**config.mk**
```make
export PLATFORM = asap7
export DESIGN_NAME = nabp_multi_bank_state_control
export DESIGN_NICKNAME = d
export VERILOG_FILES = /design/src/rtl/nabp_state_ctrl_pkg.sv /design/src/rtl/nabp_multi_bank_state_control_bank_fsm.sv /design/src/rtl/nabp_multi_bank_state_control.sv
export SDC_FILE = /design/constraint.sdc
export NUM_CORES = 1
export LEC_CHECK = 0
export ABC_AREA = 1
export BUFFER_PORTS_ARGS = -buffer_cell BUFx2_ASAP7_75t_R
export CORE_MARGIN = 2.5
export CORE_UTILIZATION = 37
export CORNER = BC
export CTS_BUF_LIST = BUFx4_ASAP7_75t_R
export CTS_CLUSTER_DIAMETER = 15
export DETAILED_ROUTE_END_ITERATION = 12
export HOLD_SLACK_MARGIN = 15.0
export PLACE_DENSITY = 0.59
export SLEW_MARGIN = 20
export SYNTH_ARGS = -nofsm -noshare
export SYNTH_HDL_FRONTEND = slang
export SYNTH_SLANG_ARGS = --single-unit
```
**constraint.sdc**
```tcl
# times in ps, capacitances in fF
create_clock -name clk -period 220 [get_ports clk]
set_input_delay 0 -clock clk [delete_from_list [all_inputs] [get_ports clk]]
set_output_delay 0 -clock clk [all_outputs]
set_load 1 [all_outputs]
```
**src/rtl/nabp_state_ctrl_pkg.sv**
```systemverilog
// Shared types and helpers for the multi-bank NABP state controller.
package nabp_state_ctrl_pkg;

    typedef enum logic [1:0] {
        IDLE   = 2'd0,
        FILL   = 2'd1,
        FILLED = 2'd2,
        SHIFT  = 2'd3
    } bank_state_e;

    function automatic int bank_w(input int n);
        return (n > 1) ? $clog2(n) : 1;
    endfunction

    function automatic int unsigned ptr_wrap(
        input int unsigned p,
        input int unsigned n
    );
        return (p >= n - 1) ? 0 : p + 1;
    endfunction

endpackage

```
**src/rtl/nabp_multi_bank_state_control_bank_fsm.sv**
```systemverilog
// One shifter bank: IDLE->FILL->FILLED->SHIFT state, config latches, kicks.
// Defining NABP_SIM reports illegal state encodings during simulation.
module nabp_bank_fsm
    import nabp_state_ctrl_pkg::*;
#(
    parameter int SH_ACCU_W = 16,
    parameter int MP_INIT_W = 16,
    parameter int MP_BASE_W = 16
) (
    input  logic                 clk,
    input  logic                 reset_n,
    input  logic                 alloc_i,
    input  logic [SH_ACCU_W-1:0] sh_base_i,
    input  logic [MP_INIT_W-1:0] mp_init_i,
    input  logic [MP_BASE_W-1:0] mp_base_i,
    input  logic                 fill_done_i,
    input  logic                 swap_i,
    input  logic                 shift_done_i,
    output bank_state_e          state_o,
    output logic                 fill_kick_o,
    output logic                 shift_kick_o,
    output logic [SH_ACCU_W-1:0] sh_base_o,
    output logic [MP_INIT_W-1:0] mp_init_o,
    output logic [MP_BASE_W-1:0] mp_base_o
);

    bank_state_e          state_q, state_d;
    logic                 fill_kick_q, fill_kick_d;
    logic                 shift_kick_q, shift_kick_d;
    logic [SH_ACCU_W-1:0] sh_base_q;
    logic [MP_INIT_W-1:0] mp_init_q;
    logic [MP_BASE_W-1:0] mp_base_q;

    always_comb begin
        state_d      = state_q;
        fill_kick_d  = 1'b0;
        shift_kick_d = 1'b0;
        case (state_q)
            IDLE: begin
                if (alloc_i) begin
                    state_d     = FILL;
                    fill_kick_d = 1'b1;
                end
            end
            FILL: begin
                if (fill_done_i) state_d = FILLED;
            end
            FILLED: begin
                if (swap_i) begin
                    state_d      = SHIFT;
                    shift_kick_d = 1'b1;
                end
            end
            SHIFT: begin
                if (shift_done_i) state_d = IDLE;
            end
            default: begin
                state_d = IDLE;
`ifdef NABP_SIM
                $display("ERROR nabp_bank_fsm: illegal state %0d", state_q);
`endif
            end
        endcase
    end

    always_ff @(posedge clk or negedge reset_n) begin
        if (!reset_n) begin
            state_q      <= IDLE;
            fill_kick_q  <= 1'b0;
            shift_kick_q <= 1'b0;
            sh_base_q    <= '0;
            mp_init_q    <= '0;
            mp_base_q    <= '0;
        end else begin
            state_q      <= state_d;
            fill_kick_q  <= fill_kick_d;
            shift_kick_q <= shift_kick_d;
            if (fill_kick_d) begin
                sh_base_q <= sh_base_i;
                mp_init_q <= mp_init_i;
                mp_base_q <= mp_base_i;
            end
        end
    end

    assign state_o      = state_q;
    assign fill_kick_o  = fill_kick_q;
    assign shift_kick_o = shift_kick_q;
    assign sh_base_o    = sh_base_q;
    assign mp_init_o    = mp_init_q;
    assign mp_base_o    = mp_base_q;

endmodule

```
**src/rtl/nabp_multi_bank_state_control.sv**
```systemverilog
// Multi-bank NABP state controller: round-robin fill/shift across banks.
// Defining NABP_STATE_CTRL_PERF_EN builds the itr/stall perf counters.
module nabp_multi_bank_state_control
    import nabp_state_ctrl_pkg::*;
#(
    parameter int NUM_BANKS = 2,
    parameter int SH_ACCU_W = 16,
    parameter int MP_INIT_W = 16,
    parameter int MP_BASE_W = 16,
    localparam int BANK_W   = bank_w(NUM_BANKS)
) (
    input  logic                           clk,
    input  logic                           reset_n,
    input  logic [SH_ACCU_W-1:0]           sw_sh_accu_base,
    input  logic [MP_INIT_W-1:0]           sw_mp_accu_init,
    input  logic [MP_BASE_W-1:0]           sw_mp_accu_base,
    input  logic                           sw_next_itr_ack,
    input  logic                           sw_swap_ack,
    input  logic [NUM_BANKS-1:0]           sh_fill_done,
    input  logic [NUM_BANKS-1:0]           sh_shift_done,
    output logic                           sw_next_itr,
    output logic                           sw_swap,
    output logic                           sw_pe_en,
    output logic [BANK_W-1:0]              sw_bank_sel,
    output logic [NUM_BANKS-1:0]           sh_fill_kick,
    output logic [NUM_BANKS-1:0]           sh_shift_kick,
    output logic [NUM_BANKS*SH_ACCU_W-1:0] sh_accu_base,
    output logic [MP_INIT_W-1:0]           mp_accu_init,
    output logic [MP_BASE_W-1:0]           mp_accu_base,
    output logic [31:0]                    itr_cnt,
    output logic [31:0]                    stall_cnt
);

    logic [BANK_W-1:0]    alloc_ptr_q, alloc_ptr_d;
    logic [BANK_W-1:0]    shift_ptr_q, shift_ptr_d;
    bank_state_e          st [NUM_BANKS];
    logic [MP_INIT_W-1:0] mp_init_b [NUM_BANKS];
    logic [MP_BASE_W-1:0] mp_base_b [NUM_BANKS];
    logic [NUM_BANKS-1:0] alloc_v, swap_v, shdone_v;
    logic                 alloc_fire, swap_fire, shift_fire;

    // sw_next_itr is gated by reset so every output reads 0 while held.
    always_comb begin
        sw_next_itr = reset_n && (st[alloc_ptr_q] == IDLE);
        sw_swap     = (st[shift_ptr_q] == FILLED);
        sw_pe_en    = (st[shift_ptr_q] == SHIFT);
        alloc_fire  = sw_next_itr && sw_next_itr_ack;
        swap_fire   = sw_swap && sw_swap_ack;
        shift_fire  = sw_pe_en && sh_shift_done[shift_ptr_q];
        alloc_v     = '0;
        swap_v      = '0;
        shdone_v    = '0;
        for (int i = 0; i < NUM_BANKS; i++) begin
            alloc_v[i]  = alloc_fire && (alloc_ptr_q == BANK_W'(i));
            swap_v[i]   = swap_fire && (shift_ptr_q == BANK_W'(i));
            shdone_v[i] = shift_fire && (shift_ptr_q == BANK_W'(i));
        end
        alloc_ptr_d = alloc_ptr_q;
        shift_ptr_d = shift_ptr_q;
        if (alloc_fire)
            alloc_ptr_d = BANK_W'(ptr_wrap(32'(alloc_ptr_q), NUM_BANKS));
        if (shift_fire)
            shift_ptr_d = BANK_W'(ptr_wrap(32'(shift_ptr_q), NUM_BANKS));
    end

    always_ff @(posedge clk or negedge reset_n) begin
        if (!reset_n) begin
            alloc_ptr_q <= '0;
            shift_ptr_q <= '0;
        end else begin
            alloc_ptr_q <= alloc_ptr_d;
            shift_ptr_q <= shift_ptr_d;
        end
    end

    for (genvar g = 0; g < NUM_BANKS; g++) begin : g_bank
        nabp_bank_fsm #(
            .SH_ACCU_W(SH_ACCU_W),
            .MP_INIT_W(MP_INIT_W),
            .MP_BASE_W(MP_BASE_W)
        ) u_bank (
            .clk         (clk),
            .reset_n     (reset_n),
            .alloc_i     (alloc_v[g]),
            .sh_base_i   (sw_sh_accu_base),
            .mp_init_i   (sw_mp_accu_init),
            .mp_base_i   (sw_mp_accu_base),
            .fill_done_i (sh_fill_done[g]),
            .swap_i      (swap_v[g]),
            .shift_done_i(shdone_v[g]),
            .state_o     (st[g]),
            .fill_kick_o (sh_fill_kick[g]),
            .shift_kick_o(sh_shift_kick[g]),
            .sh_base_o   (sh_accu_base[g*SH_ACCU_W +: SH_ACCU_W]),
            .mp_init_o   (mp_init_b[g]),
            .mp_base_o   (mp_base_b[g])
        );
    end

    assign sw_bank_sel  = shift_ptr_q;
    assign mp_accu_init = mp_init_b[shift_ptr_q];
    assign mp_accu_base = mp_base_b[shift_ptr_q];

`ifdef NABP_STATE_CTRL_PERF_EN
    logic [31:0] itr_cnt_q, itr_cnt_d;
    logic [31:0] stall_cnt_q, stall_cnt_d;

    always_comb begin
        itr_cnt_d   = itr_cnt_q;
        stall_cnt_d = stall_cnt_q;
        if (shift_fire && (itr_cnt_q != '1))
            itr_cnt_d = itr_cnt_q + 32'd1;
        if (sw_swap && !sw_swap_ack && (stall_cnt_q != '1))
            stall_cnt_d = stall_cnt_q + 32'd1;
    end

    always_ff @(posedge clk or negedge reset_n) begin
        if (!reset_n) begin
            itr_cnt_q   <= '0;
            stall_cnt_q <= '0;
        end else begin
            itr_cnt_q   <= itr_cnt_d;
            stall_cnt_q <= stall_cnt_d;
        end
    end

    assign itr_cnt   = itr_cnt_q;
    assign stall_cnt = stall_cnt_q;
`else
    assign itr_cnt   = '0;
    assign stall_cnt = '0;
`endif

endmodule

```
==> out/qor.txt, run 1 <==
Ports - 192
simple-gate share of the synthesized area - 16.36%
worst hold slack - 18.04 ps
chip height - 20.04 µm
DR DRC count - 0
final worst-path cycle share - 98.05%
startpoint types - flip-flop
worst hold path type - input port to flip-flop
Routability Congestion - 0.5044
Layout Utilization - 58.93%
adder-cell share of the synthesized area - 0%
Rel. slew slack - 39.60%
minimum clock period - 215.7 ps
WS Path Type - flip-flop to flip-flop
Clk Latency, worst-skew pair - 51 ps
CP Max Fanout - 24
leakage - 61.59 nW
Initial Utilization - 38.40%
DR iter-0 viols - 81
Slew @ Worst Pin - 193.3 ps
Final HPWL DP - 1405 µm
Vias - 7047
largest net degree at the start of global routing - 107
maximum level of the CTS H-tree - 3
Area Growth Syn to Fin - 53.45%
DR pass1 iterations - 4
Sink Count - 106
gr usage total - 5.821%
vias in the first global route - 5935
core area - 218.1 µm²
Nets - 1307
Peak VDD IR - 7.504 mV
Area after DPL - 97.47 µm²
synth unique cells - 23
routed wl M3 - 1059 µm
largest family of logic cells by synthesized area - compound AO/OA/AOI/OAI gates
worst clock skew - 4.356 ps
sequential cell area fraction in the yosys report - 47.98%
die area - 401.8 µm²
first-pass GRT wire length - 3027 µm
post-layout instance area - 128.5 µm²
DR top layer - M5
Site Rows - 54
Diodes inserted - 0
Mean Syn Cell Area - 0.1323 µm²
post-synthesis cell area - 83.75 µm²
Setup violations, final - 0
unrepaired setup endpoints after global routing - yes
M2 Routed Length - 720 µm
Worst Path Arrival - 254 ps
XOR/XNOR Fraction of Synth Area - 0.3830%
complex-gate fraction of the synthesized area - 18.45%
YS warnings - 1
final WL - 2140 µm
CTS buffer count - 9
Max Buffers Root-to-Sink - 2
max_cap viols - 0
setup_tns - 0 ps
M4 WL - 219 µm
Routed Antenna Nets - 0
Synth Register Bits - 106
Gate Count Post-Synth - 633
port bufs - 127
Clock Pin Slew Worst Setup and Hold Paths - 23 ps
vias per cell - 5.166
cell area power density - 30840 mW/mm²
CTS tree - built
GR Overflow Total - 0
commonest non-fill, non-tap cell in the layout - BUFx2
fmax - 4636 MHz
Critical Path RT - 258 ps
root buffer cell - BUFx4
Die X - 20.04 µm
CP endpoint kind - flip-flop
total power - 3.963 mW
final slew viol count - 0
fraction of layout cells with a size suffix above 1 - 45.06%
Routed WL per cell - 1.569 µm
commonest non-fill, non-tap cells in the layout - BUFx2 (514), INVx1 (129), NAND2x1 (107)
Final Hold Viols - 0
outcome - complete, no violations
-- routing by layer --
layer	vias to the layer above	GRT usage, %
M5	0	3.231
M4	130	3.228
M2	3679	11.05
M1	2886	-
M7	-	0
M6	0	0
M3	352	11.20
-- critical path, stage by stage, from the launching register on --
cell and delay, ps:
DFFASRHQNx1 58, NAND2x2 11, AOI21x1 13, AND4x2 35
BUFx24 23, NAND2x1 9, BUFx2 16, OAI21x1 5
BUFx2 15
-- final timing paths --
check	from	end	slack, ps	cells past startpoint
worst min-delay path	sh_fill_done[1]	g_bank[1].u_bank.state_o[0]	18	8
worst max-delay path	g_bank[1].u_bank.state_o[1]	g_bank[0].u_bank.sh_base_o[7]	4	8
max in group asynchronous	reset_n	g_bank[1].u_bank.mp_init_o[0]	95	8
worst min register to register	g_bank[0].u_bank.sh_base_o[0]	g_bank[0].u_bank.sh_base_o[0]	38	1
min in group asynchronous	reset_n	g_bank[0].u_bank.mp_base_o[9]	20	7
worst max register to register	g_bank[1].u_bank.state_o[1]	g_bank[0].u_bank.sh_base_o[7]	4	8
-- area by class of cell --
cell class / count / area (µm²)
Fill cell: 1209 / 89.58
Tie cell: 170 / 7.436
Clock inverter: 5 / 0.6561
Sequential cell: 106 / 40.18
Tap cell: 108 / 3.149
Multi-Input combinational cell: 297 / 29.50
Inverter: 131 / 5.759
Clock buffer: 11 / 1.123
Timing Repair Buffer: 536 / 40.71
-- what timing repair did --
action,in CTS,in global routing
endpoints found under the hold margin,212,193
setup buffers,0,4
gates cloned,0,1
gates resized for setup,2,7
pin swaps,0,1
setup endpoints to repair,7,18
hold buffers,196,191
-- per-stage QoR --
stage | instances | worst slack (ps)
6_report | 1364 | 4.293
5_1_grt | 1364 | -2.455
4_1_cts | 1168 | 4.968
3_5_place_dp | 956 | 26.84
3_3_place_gp | 956 | 28.61
2_1_floorplan | 801 | 33.29
-- state kept, by name (all words and copies together), names as in the netlist --
signal                      flops
sw_bank_sel                     1
g_bank.u_bank.mp_init_o        32
alloc_ptr_q                     1
g_bank.u_bank.mp_base_o        32
g_bank.u_bank.shift_kick_o      2
g_bank.u_bank.fill_kick_o       2
g_bank.u_bank.sh_base_o        32
g_bank.u_bank.state_o           4
-- cell usage after synthesis --
| master | n | share of area [%] |
|---|---|---|
| OA211x2 | 1 | 0.14 |
| BUFx6f | 3 | 0.52 |
| BUFx2 | 83 | 7.2 |
| DFFASRHQNx1 | 106 | 48 |
| NOR2x1 | 36 | 3.8 |
| NAND2x1 | 107 | 11 |
| AND3x2 | 1 | 0.12 |
| XOR2x2 | 2 | 0.38 |
| INVx2 | 2 | 0.14 |
| NOR3x1 | 1 | 0.19 |
| INVx1 | 129 | 6.7 |
| BUFx12f | 4 | 1.3 |
| AO21x1 | 34 | 3.6 |
| AND2x2 | 4 | 0.42 |
| AOI21x1 | 6 | 0.84 |
| OAI21x1 | 100 | 14 |
| BUFx4f | 3 | 0.42 |
| AND4x1 | 2 | 0.24 |
| BUFx3 | 4 | 0.42 |
| TIELOx1 | 1 | 0.052 |
| NAND2x2 | 2 | 0.35 |
| OR2x2 | 1 | 0.10 |
| TIEHIx1 | 1 | 0.052 |
-- kinds of logic after synthesis --
family / count (synthesis)
xor gates and xnor gates: 2
and+or+nand+nor: 154
buffers and inverters: 228
DFF: 106
AOI/OAI and AO/OA: 141
other: 2
-- report_power, final --
group	total [mW]	internal, mW	switching [mW]
registers	1.45	1.22	0.229
logic	2.13	1.09	1.03
clock network	0.390	0.136	0.254
total	3.96	2.45	1.52
No activity file was read; power rests on OpenSTA's default activity.
==> run 2, diff against run 1 <==
- CORE_UTILIZATION: 37 -> 40
- PLACE_DENSITY: 0.59 -> 0.63
- REMOVE_ABC_BUFFERS: not set -> 1
==> run 2 against run 1 <==
Against the previous run: critical path depth shrank 1; clock skew grew 0.55 ps; clock power shrank 4%; fmax grew 4.0%; flip-flop and latch count is the same; register-to-register slack gained 8 ps.
==> out/qor.txt, run 2 (synthesis results as in run 1) <==
outcome - complete, no violations
CP Max Fanout - 37
final slew viol count - 0
Filler Cells Inserted - 1079
Final Hold Viols - 0
CTS buffer count - 9
DR pass1 iterations - 4
Final HPWL DP - 1417 µm
startpoint types - flip-flop
critical path endpoint - g_bank[0].u_bank.sh_base_o[1]
critical-path cell list - NAND2x2, AOI21x1, AND4x2, BUFx24, NAND2x1, BUFx2, OAI21x1
largest net degree at the start of global routing - 107
Clock Pin Slew Worst Setup and Hold Paths - 23 ps
Max Buffers Root-to-Sink - 2
CTS tree - built
Reg2Reg Setup Slack - 13 ps
Routed WL per cell - 1.613 µm
pre-CTS setup slack - 26.28 ps
Vias - 7114
root buffer cell - BUFx4
Critical path origin - g_bank[1].u_bank.state_o[1]
placed insts - 952
Routability Congestion - 0.5104
minimum clock period - 207.4 ps
Worst path max stage delay - 56 ps
GR Overflow Total - 0
post-layout instance area - 126.9 µm²
Routed Antenna Nets - 0
slack of the critical path - 12.65 ps
setup_tns - 0 ps
first-pass GRT wire length - 3065 µm
Ports - 192
Diodes inserted - 0
Peak VDD IR - 7.782 mV
Critical Path RT - 258 ps
Slew @ Worst Pin - 152.1 ps
Sink Count - 106
gr usage total - 6.196%
maximum level of the CTS H-tree - 3
final std cells w/o fill - 1351
WS Path Type - flip-flop to flip-flop
Area after DPL - 97.47 µm²
total power - 3.944 mW
vias in the first global route - 5964
worst hold path type - input port to flip-flop
chip height - 19.47 µm
Initial Utilization - 41.37%
slowest stage cell, crit path - DFFASRHQNx1
max_cap viols - 0
reg-to-reg startpoint - g_bank[1].u_bank.state_o[1]
Nets - 1298
Worst Path Arrival - 245 ps
Setup violations, final - 0
fraction of layout cells with a size suffix above 1 - 44.67%
Die X - 19.47 µm
commonest non-fill, non-tap cells in the layout - BUFx2 (509), INVx1 (129), NAND2x1 (107)
unrepaired setup endpoints after global routing - no
Rel. slew slack - 52.48%
fmax - 4823 MHz
vias per cell - 5.266
worst clock skew - 4.905 ps
final worst-path cycle share - 94.25%
die area - 379.0 µm²
cell area power density - 31080 mW/mm²
commonest non-fill, non-tap cell in the layout - BUFx2
Worst Reg-to-Reg Cells - 7
Site Rows - 52
Clk Latency, worst-skew pair - 51 ps
core area - 202.4 µm²
final WL - 2179 µm
leakage - 59.62 nW
CP endpoint kind - flip-flop
Area Growth Syn to Fin - 51.51%
port bufs - 127
DR iter-0 viols - 104
RR Endpoint - g_bank[0].u_bank.sh_base_o[1]
DR DRC count - 0
## run 2: changes by cell type in the layout (fill, tap and decap cells not counted), moves of 2 or more
cell	previous run	this run
BUFx2	514	509
BUFx6f	4	8
BUFx3	12	9
BUFx12f	2	0
INVx2	3	5
## run 2: stage by stage
| stage | hold WS, ps | utilization [%] |
|---|---|---|
| 2_1_floorplan | -16.90 | - |
| 3_3_place_gp | 15.16 | 48.15 |
| 3_5_place_dp | 15.34 | 48.15 |
| 4_1_cts | -39.76 | 55.87 |
| 5_1_grt | 16.29 | 62.68 |
| 6_report | 18.07 | 62.68 |
## run 2: critical path, delay by kind of cell, from the launching register on
family,cells,cell delay (ps)
AND/OR/NAND/NOR,3,55
AO/OA/AOI/OAI,2,18
buffers and inverters,2,40
flip-flops,1,56
## run 2: routing by layer
layer | part of all wire, % | global-route usage (%) | vias up | wire, µm
M7 | 0 | 0 | - | 0
M6 | 0 | 0 | 0 | 0
M5 | 4.9 | 2.079 | 0 | 107
M4 | 13 | 4.378 | 105 | 292
M3 | 47 | 11.31 | 408 | 1022
M2 | 35 | 12.83 | 3733 | 757
M1 | - | - | 2868 | -
## run 2: layout make-up
class                   instances  area [µm²]  share of cell area [%]
well taps                     104       3.033                   2.390
multi-input cells             297       29.50                   23.24
clock buffers                  11       1.123                  0.8848
flip-flops and latches        106       40.18                   31.67
tie cells                     170       7.436                   5.860
repair buffers                527       39.50                   31.13
inverters                     131       5.759                   4.539
clock inverters                 5      0.3645                  0.2873
## run 2: worst min path at each step
stage / startpoint / end / depth (start not counted)
finish: sw_swap_ack / g_bank[0].u_bank.shift_kick_o / 7
detailed placement: sw_mp_accu_base[6] / g_bank[1].u_bank.mp_base_o[6] / 3
CTS: sw_mp_accu_init[0] / g_bank[1].u_bank.mp_init_o[0] / 3
global placement: sw_mp_accu_init[7] / g_bank[1].u_bank.mp_init_o[7] / 3
global route: sw_swap_ack / g_bank[0].u_bank.shift_kick_o / 7
floorplan: reset_n / alloc_ptr_q / 0
## run 2: power breakdown
| group | switching, mW | internal [mW] | total, mW |
|---|---|---|---|
| registers | 0.231 | 1.22 | 1.45 |
| logic | 1.05 | 1.08 | 2.12 |
| clock network | 0.244 | 0.131 | 0.375 |
## run 2: timing repair
action,4_1_cts,5_1_grt
setup buffers,0,1
endpoints found under the hold margin,212,191
hold buffers,194,188
gates resized for setup,0,0
setup endpoints to repair,0,6
